<file path="config.mk">
export PLATFORM = ihp-sg13g2
export DESIGN_NAME = dtack_controller
export DESIGN_NICKNAME = d
export VERILOG_FILES = /design/src/rtl/bus_ctl_pkg.sv /design/src/rtl/wait_counter.sv /design/src/rtl/dtack_controller.sv
export SDC_FILE = /design/constraint.sdc
export NUM_CORES = 1
export LEC_CHECK = 0
export BUFFER_PORTS_ARGS = -buffer_cell sg13g2_buf_2
export CORE_MARGIN = 20
export CORE_UTILIZATION = 52
export CTS_CLUSTER_DIAMETER = 60
export DETAILED_ROUTE_END_ITERATION = 10
export PLACE_DENSITY_LB_ADDON = 0.25
export SLEW_MARGIN = 20
export SYNTH_ARGS = -nofsm -noshare
export SYNTH_HDL_FRONTEND = slang
export SYNTH_SLANG_ARGS = --single-unit
</file>
<file path="constraint.sdc">
create_clock -name i_CLK -period 1 [get_ports i_CLK]
set_clock_uncertainty 0.05 [all_clocks]
set_input_delay 0.2 -clock i_CLK [delete_from_list [all_inputs] [get_ports i_CLK]]
set_output_delay 0.2 -clock i_CLK [all_outputs]
set_load 0.02 [all_outputs]
</file>
<file path="src/rtl/bus_ctl_pkg.sv">
// Shared types for the 68000 bus-cycle sequencer: FSM states, decoded regions, counter widths.
// Region priority is fixed here so every user of the decoder selects agrees on it.
package bus_ctl_pkg;

  localparam int WAIT_CNT_W = 4;
  localparam int TMO_CNT_W  = 8;

  typedef enum logic [1:0] {
    ST_IDLE,
    ST_WAIT,
    ST_ACK,
    ST_BERR
  } bus_state_t;

  typedef enum logic [2:0] {
    RGN_ROM,
    RGN_RAM,
    RGN_IO,
    RGN_EXP,
    RGN_UNMAPPED
  } region_t;

  function automatic region_t decode_region(input logic rom_n, input logic ram_n,
                                            input logic io_n, input logic exp_n);
    if (!rom_n)      return RGN_ROM;
    else if (!ram_n) return RGN_RAM;
    else if (!io_n)  return RGN_IO;
    else if (!exp_n) return RGN_EXP;
    else             return RGN_UNMAPPED;
  endfunction

  // Regions whose acknowledge comes from the local wait-state count.
  function automatic logic is_counted(input region_t r);
    return (r == RGN_ROM) || (r == RGN_RAM) || (r == RGN_IO);
  endfunction

endpackage

</file>
<file path="src/rtl/wait_counter.sv">
// Loadable down-counter for bus wait states; load has priority over enable, stops at zero.
// zero/last are combinational views of the current count (last = one step from zero).
module wait_counter
  import bus_ctl_pkg::*;
(
  input  logic                  clk,
  input  logic                  rst_n,
  input  logic                  load,
  input  logic                  en,
  input  logic [WAIT_CNT_W-1:0] load_val,
  output logic                  zero,
  output logic                  last
);

  logic [WAIT_CNT_W-1:0] count;

  always_ff @(posedge clk or negedge rst_n) begin
    if (!rst_n) begin
      count <= '0;
    end else if (load) begin
      count <= load_val;
    end else if (en && (count != '0)) begin
      count <= count - 1'b1;
    end
  end

  assign zero = (count == '0);
  assign last = (count == WAIT_CNT_W'(1));

endmodule

</file>
<file path="src/rtl/dtack_controller.sv">
// 68000 bus-cycle sequencer: per-region wait states, DTACK/BERR generation, boot overlay flag.
// DTACK after edge k+1+WS; BERR after edge k+TIMEOUT; strobes release on the edge sampling AS_n high.
module dtack_controller
  import bus_ctl_pkg::*;
#(
  parameter int ROM_WS      = 2,
  parameter int RAM_WS      = 0,
  parameter int IO_WS       = 3,
  parameter int TIMEOUT     = 64,
  parameter int BOOT_CYCLES = 4
) (
  input  logic i_CLK,
  input  logic i_RESET_n,
  input  logic i_AS_n,
  input  logic i_ROMSEL_n,
  input  logic i_RAMSEL_n,
  input  logic i_IOSEL_n,
  input  logic i_EXPSEL_n,
  input  logic i_EXPDTACK_n,
  output logic o_DTACK_n,
  output logic o_BERR_n,
  output logic o_BOOT,
  output logic o_TIMEOUT
);

  localparam int BOOT_W = $clog2(BOOT_CYCLES + 1);
  localparam logic [WAIT_CNT_W-1:0] ROM_WS_V = WAIT_CNT_W'(ROM_WS);
  localparam logic [WAIT_CNT_W-1:0] RAM_WS_V = WAIT_CNT_W'(RAM_WS);
  localparam logic [WAIT_CNT_W-1:0] IO_WS_V  = WAIT_CNT_W'(IO_WS);
  localparam logic [TMO_CNT_W-1:0]  TMO_LAST = TMO_CNT_W'(TIMEOUT - 1);
  localparam logic [BOOT_W-1:0]     BOOT_MAX = BOOT_W'(BOOT_CYCLES);

  bus_state_t state, state_d;
  region_t    region, region_d, req_region;

  logic [WAIT_CNT_W-1:0] req_ws;
  logic [TMO_CNT_W-1:0]  tmo_cnt, tmo_d;
  logic [BOOT_W-1:0]     boot_cnt, boot_d;
  logic                  wc_load, wc_en, wc_zero, wc_last;
  logic                  ack_hit;
  logic                  dtack_d, berr_d;

  assign req_region = decode_region(i_ROMSEL_n, i_RAMSEL_n, i_IOSEL_n, i_EXPSEL_n);

  always_comb begin
    req_ws = '0;
    case (req_region)
      RGN_ROM: req_ws = ROM_WS_V;
      RGN_RAM: req_ws = RAM_WS_V;
      RGN_IO:  req_ws = IO_WS_V;
      default: req_ws = '0;
    endcase
  end

  wait_counter u_wait_counter (
    .clk      (i_CLK),
    .rst_n    (i_RESET_n),
    .load     (wc_load),
    .en       (wc_en),
    .load_val (req_ws),
    .zero     (wc_zero),
    .last     (wc_last)
  );

  always_ff @(posedge i_CLK or negedge i_RESET_n) begin
    if (!i_RESET_n) begin
      state    <= ST_IDLE;
      region   <= RGN_UNMAPPED;
      tmo_cnt  <= '0;
      boot_cnt <= '0;
    end else begin
      state    <= state_d;
      region   <= region_d;
      tmo_cnt  <= tmo_d;
      boot_cnt <= boot_d;
    end
  end

  always_comb begin
    state_d  = state;
    region_d = region;
    tmo_d    = tmo_cnt;
    boot_d   = boot_cnt;
    wc_load  = 1'b0;
    wc_en    = 1'b0;
    ack_hit  = 1'b0;

    case (state)
      ST_IDLE: begin
        if (!i_AS_n) begin
          region_d = req_region;
          wc_load  = 1'b1;
          tmo_d    = '0;
          if (is_counted(req_region) && (req_ws == '0)) state_d = ST_ACK;
          else                                          state_d = ST_WAIT;
        end
      end

      ST_WAIT: begin
        if (i_AS_n) begin
          state_d = ST_IDLE;
        end else begin
          tmo_d = tmo_cnt + 1'b1;
          wc_en = is_counted(region);
          // Counted regions acknowledge on the edge the count reaches zero.
          if (is_counted(region))      ack_hit = wc_last || wc_zero;
          else if (region == RGN_EXP)  ack_hit = !i_EXPDTACK_n;
          if (ack_hit)                 state_d = ST_ACK;
          else if (tmo_d == TMO_LAST)  state_d = ST_BERR;
        end
      end

      ST_ACK: begin
        if (i_AS_n) begin
          state_d = ST_IDLE;
          if ((region == RGN_ROM) && (boot_cnt != BOOT_MAX)) boot_d = boot_cnt + 1'b1;
        end
      end

      ST_BERR: begin
        if (i_AS_n) state_d = ST_IDLE;
      end

      default: state_d = ST_IDLE;
    endcase
  end

  // Strobes are registered from the current state so they drop on the same edge that sees AS_n high.
  assign dtack_d = (state == ST_ACK)  && !i_AS_n;
  assign berr_d  = (state == ST_BERR) && !i_AS_n;

  always_ff @(posedge i_CLK or negedge i_RESET_n) begin
    if (!i_RESET_n) begin
      o_DTACK_n <= 1'b1;
      o_BERR_n  <= 1'b1;
      o_BOOT    <= 1'b0;
      o_TIMEOUT <= 1'b0;
    end else begin
      o_DTACK_n <= !dtack_d;
      o_BERR_n  <= !berr_d;
      o_BOOT    <= o_BOOT || (boot_d == BOOT_MAX);
      o_TIMEOUT <= o_TIMEOUT || berr_d;
    end
  end

endmodule

</file>
Word level (Yosys, flattened, before mapping)
Index checks and enable logic that the tools add are counted.
{ "totals": {"reg_bits": 24, "input_bits": 8} }
{ "op_classes": {"n_addsub": 3, "n_eq_ne": 16, "mux": 28, "bitwise_logic": 1, "n_reduce_logical": 28} }
{ "op_table": {"columns": ["op", "count"], "rows": [
  ["2-to-1 mux 3 bit", 7],
  ["2-to-1 mux 8 bit", 2],
  ["one-hot mux 8 bit (2 select lines)", 1],
  ["2-to-1 mux 2 bit", 6],
  ["== test 3 x 2 -> 1 bit (second input constant)", 3],
  ["adder 8 x 1 -> 8 bit (second input constant)", 1],
  ["== test 8 x 6 -> 1 bit (second input constant)", 1],
  ["logical NOT 4 bit", 2],
  ["2-to-1 mux 1 bit", 8],
  ["2-to-1 mux 4 bit", 2],
  ["logical OR 1 bit", 7],
  ["== test 3 x 1 -> 1 bit (second input constant)", 2],
  ["logical NOT 3 bit", 2],
  ["one-hot mux 2 bit (3 select lines)", 1],
  ["AND reduction 3 bit", 2],
  ["logical AND 1 bit", 5],
  ["== test 2 bit (second input constant)", 2],
  ["== test 4 x 1 -> 1 bit (second input constant)", 1],
  ["logical NOT 1 bit", 4],
  ["inequality test 2 bit (second input constant)", 2],
  ["inequality test 4 bit (second input constant)", 1],
  ["one-hot mux 2 bit (2 select lines)", 1],
  ["nonzero test 2 bit", 2],
  ["nonzero test 4 bit", 1],
  ["10 further kinds", 10]
]} }

Depth between registers and ports, before layout
Gate-level depths: netlist of run 1.
{ "depth": {"word_depth": 11, "depth_mapped": 6, "depth_no_buf": 4} }

Modules after synthesis
A second synthesis of run 1 with hierarchy kept.
{ "hier_totals": {"cells_unflattened": 137, "hier_area_um2": 2329.6} }
{ "by_module_without_submodules": {"columns": ["module", "instances", "cells_per_inst", "area_each_um2"], "rows": [
  ["dtack_controller", 1, 109, 1903.2],
  ["wait_counter", 1, 28, 426.3]
]} }

Least setup slack after synthesis of run 1
OpenSTA, ideal clock, no wires.
{ "synth_path": {"kind": "reg-to-reg", "start": "register tmo_cnt[2]", "end": "register tmo_cnt[7]", "setup_time_ns": 0.119, "arrival_ns": 0.815, "setup_slack_ns": 0.016, "stages_incl_launch_ff": 5, "path_buffers": 0, "period_less_slack_ns": 0.984, "path_cell_list": "dfrbpq_1 nand4_1 nor3_1 mux2_1 a21o_1"} }
{ "synth_between": {"elab_chain_len": 3} }
{ "synth_rtl": {"columns": ["item", "line_no", "rtl"], "rows": [
  ["start: declaration", "dtack_controller.sv:37", "logic [TMO_CNT_W-1:0] tmo_cnt, tmo_d;"],
  ["start signal: assignment", "dtack_controller.sv:74", "tmo_cnt <= tmo_d;"],
  ["adder 8 x 1 -> 8 bit", "dtack_controller.sv:103", "tmo_d = tmo_cnt + 1'b1;"],
  ["2-to-1 mux 8 bit", "dtack_controller.sv:100", "if (i_AS_n) begin"],
  ["one-hot mux 8 bit (2 select lines)", "dtack_controller.sv:88", "case (state)"]
]} }
Every way passes these cells. The select of a mux whose other input is x is not followed.
A chain may end at the register's enable or synchronous reset.

Worst setup path in the final report of run 1
{ "layout_path": {"start": "register tmo_cnt[5]", "end": "register tmo_cnt[6]"} }
The elaborated chain is that of the path after synthesis.

==> results of run 1 <==
## timing repair
action | CTS | global route
setup buffers | 0 | 7
endpoints found under the hold margin | 0 | 0
endpoints found under the setup margin | 3 | 10
gates resized for setup | 1 | 12
pin swaps | 3 | 9
## kinds of logic after synthesis
kind of cell / count (synthesis)
compound gates: 33
xor+xnor: 2
buf+inv: 17
flops: 24
mux: 2
simple gates: 60
## registers in the layout (all words and copies together), names as in the netlist
name	count
o_TIMEOUT	1
o_BERR_n	1
tmo_cnt	8
boot_cnt	3
u_wait_counter.count	4
o_BOOT	1
o_DTACK_n	1
region	3
state	2
## power breakdown
part           switching, uW  internal, uW  total [uW]
clock network            188           100         288
registers                141          1630        1770
logic                    334           276         610
total                    662          2010        2670
## layer usage
| metal | GRT usage, % | vias to the layer above | share of wire, % |
|---|---|---|---|
| Metal3 | 7.57 | 39 | 42 |
| Metal1 | - | 590 | - |
| Metal4 | 0 | 0 | 3.8 |
| Metal2 | 12.8 | 478 | 54 |
| Metal5 | 0 | - | 0 |
## placed cells by master, fill, tap and decap left out, types with 4 or more instances in the layout
master	n
nand4_1	5
nand2b_1	4
nor2_1	6
buf_2	19
dfrbpq_2	6
nor3_1	6
nand2_1	12
dfrbpq_1	18
o21ai_1	17
and2_1	5
a21oi_1	8
inv_1	13
nand3_1	6
buf_1	26
## final timing paths
path / to / depth (start not counted) / slack [ns]
min reg2reg: boot_cnt[2] / 1 / 0.26
min: region[1] / 3 / 0.15
max reg2reg: tmo_cnt[6] / 6 / -0.06
max: tmo_cnt[6] / 6 / -0.06
max in group asynchronous: o_BERR_n / 2 / 0.45
min in group asynchronous: region[0] / 1 / 0.16
## per-stage QoR
step / total power (uW) / utilization, % / instance area, sq um
final: 2670 / 67.1 / 2650
after global routing: 2780 / 67.1 / 2650
after CTS: 2620 / 64.5 / 2550
after detailed placement: 2350 / 63.3 / 2500
after global placement: 2310 / 63.3 / 2500
after floorplan: 2120 / - / 2250
## layout make-up
type,instances,area [sq um],area share (%)
timing repair buffer,43,359,13.6
multi-input combinational,97,989,37.3
clock buffer,5,45.4,1.71
inverter,13,70.8,2.67
sequential,24,1190,44.8
## tightest hold or removal path, cell delays in order
cell     delay [ns]
buf_2          0.08
nand4_1        0.04
o21ai_1        0.04
==> flow_metrics.tcl, run 1 <==
set metrics [dict create \
    startpoint_type "flop" \
    post-route-drc-count 0 \
    h-tree-depth 2 \
    hp-class "input pin to flop" \
    setup_slack_ns -0.0568 \
    cts.sinks 24 \
    crit_top_cell "buf_2" \
    setup_tns_ns -0.0991 \
    hold_start "i_RAMSEL_n" \
    cp.arrival_ns 1.08 \
    grt_max_degree 9 \
    avgSynthCellArea_sq_um 16.3 \
    crit_family "simple AND/OR/NAND/NOR gates" \
    cts_hold_buf 0 \
    grt_overflow 0 \
    post_layout_nonfiller_instances 182 \
    cp.required_ns 1.02 \
    fp.dieH_microns 106 \
    clk_pin_slew_ns 0.07 \
    synth.cell_area_sq_mm 0.00225 \
    synth_most_common_cell "dfrbpq_1" \
    path_buf_inv 2 \
    num_tap_cells 0 \
    critPathMaxFanout 3 \
    dieArea_sq_mm 0.0112 \
    core_area_sq_mm 0.00395 \
    worstMarginPinSlew_ns 0.215 \
    drt-pass1-iter-count 4 \
    synthTopCellsByArea "dfrbpq_1, o21ai_1, nand2_1" \
    synth_comb_area_leader "simple AND/OR/NAND/NOR gates" \
    antenna_found_initial 0 \
    yosys_warnings 1 \
    area_delta_synth_final_pct 17.8 \
    clk_latency_ns 0.20 \
    clock_path_buffers 2 \
    status "finished with violations" \
    n_antenna_cell 0 \
    yosysTopAreaCell "dfrbpq_1" \
    synth_xor_area_share_pct 1.29 \
    leakagePower_uw 0.0917 \
    path_cells "nand4_1, buf_2, buf_2, nor4_2, a21oi_2, o21ai_1" \
    grt_pass1_vias 1045 \
    seq_area_frac_synth_pct 52.3 \
    synth-compound-area-share_pct 14.3 \
    dp_slack_ns -0.0296 \
    synthTopCellsByCount "dfrbpq_1, o21ai_1, inv_1" \
    synth_cell_types 27 \
    critPathKind "flop to flop" \
    cellPowerDensity_mw_per_mm2 1010 \
    wl_per_cell_microns 21.8 \
    place_hpwl_microns 2920 \
    setup_viol 3 \
    numCtsBuffers 5 \
    fin_hold_ws_ns 0.147 \
    max_stage_delay_ns 0.20 \
    cts_root_buffer "buf_2" \
    vias 1107 \
    globalplace.congestion 0.501 \
    yosys_register_bits 24 \
    via_per_inst 6.08 \
    cap_violations 0 \
    critPathSlowestCell "dfrbpq_1" \
    slew-limit-headroom_pct 91.4 \
    post-route-min-period_ns 1.06 \
    cp-startpoint "tmo_cnt[5]" \
    fill_cells 207 \
    rows 16 \
    grt_pass1_wl_microns 6030 \
    peakVddDrop_v 0.00754 \
    drive_gt1_share_pct 20.3 \
    wl_metal4_microns 152 \
    drt-total-wl_microns 3970 \
    drv_slew 0 \
    drtAntennaViolNets 0 \
    violations "negative setup slack" \
    syn_nets 146 \
    synth_top_area_share_pct 52.3 \
    dp.cells 171 \
    synth_ff_type "dfrbpq_1" \
    die_w_microns 106 \
    cts_tree "built" \
    fmax_mhz 946 \
    muxShareOfSynthArea_pct 1.69 \
    port_buffers 11 \
    io-pin-count 12 \
    wl_metal3_microns 1670 \
    timing.final.crit_share_pct 106 \
    grt_use_total_pct 4.92 \
    nets 192 \
    reg2reg_from "tmo_cnt[5]" \
    drv_fanout 0 \
    start_util_pct 57.0 \
    hold_viol 0 \
    rsz0062_at_grt "true" \
    wl_metal2_microns 2150 \
    synthCells 138 \
    drt-initial-drc-count 80 \
    yosys.area_share.simple_pct 24.6 \
    end_kind "flop" \
]
Note: power is estimated with default switching activity, not from simulation.
==> run 2: changes to the inputs <==
Settings changed: CORE_AREA from default to 20 20 83 86, CORE_MARGIN 20 to default, CORE_UTILIZATION 52 to default, DIE_AREA from default to 0 0 103 106.
Clock period 1 ns to 1.3 ns, I/O delays scaled along.
==> run 2 against run 1 <==
  * The run now ends clean
  * Via count fell by 6.3%
  * Clock-buffer cell count unchanged
  * Register-to-register slack better by 0.24 ns
  * Sequential share of layout area grew 4.2 points
  * Sequential power shrank 23%
  * Largest power group unchanged
==> flow_metrics.tcl, run 2 (synthesis gave the netlist of run 1 again) <==
set metrics [dict create \
    r2r-end "tmo_cnt[7]" \
    grt_max_degree 9 \
    worstMarginPinSlew_ns 0.356 \
    start_util_pct 59.6 \
    n_antenna_cell 0 \
    post-route-drc-count 0 \
    port_buffers 11 \
    seq_area_sq_mm 0.00118 \
    critPathKind "flop to flop" \
    multiInputGateArea_sq_um 942 \
    postCtsSetupRepairBufs 0 \
    leakagePower_uw 0.0958 \
    end_kind "flop" \
    cts.sinks 24 \
    grt_overflow 0 \
    peakVddDrop_v 0.00778 \
    die_w_microns 103 \
    hold_viol 0 \
    largest_register_ffs 8 \
    fp.dieH_microns 106 \
    io-pin-count 12 \
    hp-class "input pin to flop" \
    cts_tree "built" \
    cellPowerDensity_mw_per_mm2 813 \
    reg2reg_from "tmo_cnt[2]" \
    rsz0062_at_grt "false" \
    core_area_sq_mm 0.00377 \
    dieArea_sq_mm 0.0109 \
    critPathSlowestCell "dfrbpq_1" \
    drt-total-wl_microns 3570 \
    dp.cells 153 \
    fin_area_sq_mm 0.00240 \
    grt_pass1_vias 990 \
    reg2reg_slack_ns 0.19 \
    path_buf_inv 0 \
    drive_gt1_share_pct 13.3 \
    cap_violations 0 \
    startpoint_type "flop" \
    via_per_inst 6.56 \
    slew-limit-headroom_pct 85.8 \
    setup_slack_ns 0.186 \
    whs_path_depth 2 \
    clk_pin_slew_ns 0.07 \
    drt-initial-drc-count 39 \
    nets 168 \
    h-tree-depth 2 \
    setup_viol 0 \
    dp_slack_ns 0.137 \
    grt_pass1_wl_microns 5750 \
    most-common-layout-cells "dfrbpq_1, o21ai_1, buf_2" \
    min_to "state[1]" \
    total_power_uw 1950 \
    cts_hold_buf 0 \
    status "finished clean" \
    critPathMaxFanout 6 \
    place_hpwl_microns 2700 \
    cp.arrival_ns 1.16 \
    setup_tns_ns 0 \
    drtAntennaViolNets 0 \
    rows 16 \
    drv_fanout 0 \
    vias 1037 \
    fmax_mhz 898 \
    post-route-min-period_ns 1.11 \
    wl_per_cell_microns 22.6 \
    grt_use_total_pct 4.85 \
    cts.repair.resized 0 \
    reg2reg_depth 4 \
    final_common_cell "dfrbpq_1" \
    top_regs "tmo_cnt (8), u_wait_counter.count (4)" \
    postPlaceCellArea_sq_mm 0.00236 \
    fill_cells 195 \
    cp.required_ns 1.35 \
    cts_root_buffer "buf_2" \
    regMostFlops "tmo_cnt" \
    numCtsBuffers 5 \
    max_stage_delay_ns 0.24 \
    drv_slew 0 \
    timing.final.crit_share_pct 85.7 \
    path_cells "nand4_1, nor3_1, mux2_1, a21o_1" \
    area_delta_synth_final_pct 6.69 \
    antenna_found_initial 0 \
    post_layout_nonfiller_instances 158 \
    drt-pass1-iter-count 4 \
    num_tap_cells 0 \
    clk_latency_ns 0.20 \
    hold_start "i_AS_n" \
    clock_path_buffers 2 \
    crit_family "simple AND/OR/NAND/NOR gates" \
    globalplace.congestion 0.521 \
]
run 2: cell types whose count changed in the layout (fill, tap and decap cells not counted), sizes merged:
| cell | change |
|---|---|
| buf | -24 |
run 2: worst max path at each step:
stage | start | end | slack [ns] | cells past startpoint
3_5_place_dp | i_AS_n | u_wait_counter.count[0] | 0.14 | 6
2_1_floorplan | tmo_cnt[2] | tmo_cnt[7] | 0.32 | 4
4_1_cts | tmo_cnt[2] | tmo_cnt[7] | 0.19 | 4
5_1_grt | tmo_cnt[2] | state[1] | 0.07 | 4
6_report | tmo_cnt[2] | tmo_cnt[7] | 0.19 | 4
3_3_place_gp | i_AS_n | region[1] | 0.18 | 6
run 2: final cells by class:
cell class | count | area share (%)
Timing Repair Buffer | 19 | 6.95
Sequential cell | 24 | 49.0
Clock buffer | 5 | 1.89
Multi-Input combinational cell | 97 | 39.2
Inverter | 13 | 2.95
run 2: worst reg2reg max path: stages, from the launching register on:
cell and delay (ns):
dfrbpq_1 0.24, nand4_1 0.24, nor3_1 0.17, mux2_1 0.19
a21o_1 0.12
run 2: metrics by stage:
stage | hold slack [ns] | utilization, %
detailed placement | 0.247 | 62.4
CTS | 0.156 | 63.6
finish | 0.166 | 63.6
global route | 0.157 | 63.6
global placement | 0.233 | 62.4
floorplan | 0.217 | -
run 2: metal layers:
layer	wire length [microns]	part of all wire (%)	vias up	GRT usage, %
Metal5	0	0	-	0
Metal4	104	2.9	0	0
Metal3	1670	47	29	7.67
Metal2	1800	50	467	12.4
Metal1	-	-	541	-
run 2: where the power goes:
part	internal [uW]	total, uW	switching, uW
Sequential	1240	1370	123
Clock	77.0	222	145
Combinational	159	363	205
Total	1480	1950	473
==> run 3: changes to the inputs <==
Settings changed: RECOVER_POWER from default to 50, SLEW_MARGIN 20 to default, TNS_END_PERCENT from default to 20.
==> run 3 against run 2 <==
  * Clock-buffer cell count stayed put
  * Sequential share of layout area about the same
  * Critical path type unchanged
  * Combinational power barely moved
  * Power hardly changed
  * Design area is essentially flat
  * Highest routed layer unchanged
==> flow_metrics.tcl, run 3 (synthesis gave the netlist of run 1 again) <==
set metrics [dict create \
    cts_tree "built" \
    die_w_microns 103 \
    final_common_cell "dfrbpq_1" \
    pwr-share-comb_pct 18.6 \
    seqPwrFrac_pct 70.0 \
    critPathKind "flop to flop" \
    most-common-layout-cells "dfrbpq_1, o21ai_1, buf_2" \
    post-route-min-period_ns 1.11 \
    cap_violations 0 \
    setup_viol 0 \
    leakagePower_uw 0.0961 \
    switchingPower_uw 474 \
    critPathMaxFanout 6 \
    io-pin-count 12 \
    grt.busiest_layer "Metal2" \
    fp.dieH_microns 106 \
    rows 16 \
    largest_register_ffs 8 \
    via_per_inst 6.53 \
    drtAntennaViolNets 0 \
    gr-usage-metal4_pct 0 \
    grt_pass1_wl_microns 5750 \
    wl_per_cell_microns 22.6 \
    antenna_found_initial 0 \
    timing.final.crit_share_pct 85.7 \
    p_clk_share_pct 11.4 \
    end_kind "flop" \
    worstMarginPinSlew_ns 0.356 \
    post-route-drc-count 0 \
    place_hpwl_microns 2700 \
    dieArea_sq_mm 0.0109 \
    cts.repair.resized 0 \
    grt_overflow 0 \
    drt-pass1-iter-count 4 \
    fmax_mhz 897 \
    grt_max_degree 9 \
    cp.arrival_ns 1.16 \
    start_util_pct 59.6 \
    area_delta_synth_final_pct 6.61 \
    drv_slew 0 \
    core_area_sq_mm 0.00377 \
    path_buf_inv 0 \
    startpoint_type "flop" \
    status "finished clean" \
    critPathSlowestCell "dfrbpq_1" \
    vias 1032 \
    metal3_usage_pct 7.67 \
    cts.sinks 24 \
    clk_latency_ns 0.20 \
    slew-limit-headroom_pct 85.8 \
    internal-power_uw 1480 \
    grt_pass1_vias 990 \
    cts_root_buffer "buf_2" \
    cellPowerDensity_mw_per_mm2 814 \
    path_cells "nand4_1, nor3_1, mux2_1, a21o_1" \
    peakVddDrop_v 0.00778 \
    drt-total-wl_microns 3570 \
    globalplace.congestion 0.521 \
    h-tree-depth 2 \
    port_buffers 11 \
    clock_path_buffers 2 \
    switching_share_pct 24.3 \
    rsz0062_at_grt "false" \
    numCtsBuffers 5 \
    hp-class "input pin to flop" \
    metal2_usage_pct 12.4 \
    postCtsSetupRepairBufs 0 \
    finish.utilization_pct 63.6 \
    max_stage_delay_ns 0.24 \
    drv_fanout 0 \
    clk_pin_slew_ns 0.07 \
    cp.required_ns 1.35 \
    cts_hold_buf 0 \
    num_tap_cells 0 \
    n_antenna_cell 0 \
    hold_viol 0 \
    drt-initial-drc-count 38 \
    drive_gt1_share_pct 12.7 \
    regMostFlops "tmo_cnt" \
    top_regs "tmo_cnt (8), u_wait_counter.count (4)" \
    grt_use_total_pct 4.85 \
    crit_family "simple AND/OR/NAND/NOR gates" \
    nets 168 \
    setup_tns_ns 0 \
]
## run 3: cell types whose count changed in the layout (fill, tap and decap cells not counted)
cell	previous run	this run
buf_2	17	16
buf_1	6	7
## run 3: worst reg2reg max path: cells and delay by family (launching register included)
kind               cells  stage delay, ns
AOI/OAI and AO/OA      1            0.12
DFF                    1            0.24
muxes                  1            0.19
and+or+nand+nor        2            0.41
## run 3: final timing paths
path / startpoint / end / slack, ns / cells past startpoint
min in group asynchronous: i_RESET_n / region[0] / 0.27 / 1
hold / removal: i_AS_n / state[1] / 0.17 / 2
hold reg to reg: o_TIMEOUT / o_TIMEOUT / 0.27 / 1
max in group asynchronous: i_RESET_n / o_BOOT / 0.63 / 2
setup / recovery: tmo_cnt[2] / tmo_cnt[7] / 0.19 / 4
setup reg to reg: tmo_cnt[2] / tmo_cnt[7] / 0.19 / 4
## run 3: layer usage
| layer | vias to the layer above | wire length (microns) |
|---|---|---|
| Metal5 | - | 0 |
| Metal4 | 0 | 97 |
| Metal3 | 25 | 1670 |
| Metal2 | 466 | 1810 |
| Metal1 | 541 | - |
## run 3: power by group through the flow
stage	Sequential, uW	Clock [uW]	Combinational (uW)
6_report	1370	222	364
5_1_grt	1380	249	402
4_1_cts	1360	226	362
3_5_place_dp	1380	0	360
3_3_place_gp	1380	0	341
2_1_floorplan	1360	0	274
## run 3: layout make-up
class,instances,area [sq um]
repair buffers,19,165
clock buffers,5,45.4
flip-flops and latches,24,1180
fillers,194,1380
multi-input cells,97,942
inverters,13,70.8
## run 3: metrics by stage
stage	total power [uW]	hold WS [ns]	instance area, sq um	setup WS (ns)	cells
floorplan	1630	0.217	2250	0.316	138
CTS	1950	0.156	2400	0.192	158
global placement	1720	0.233	2360	0.176	153
global route	2030	0.157	2400	0.0681	158
detailed placement	1740	0.247	2360	0.137	153
finish	1950	0.166	2400	0.185	158
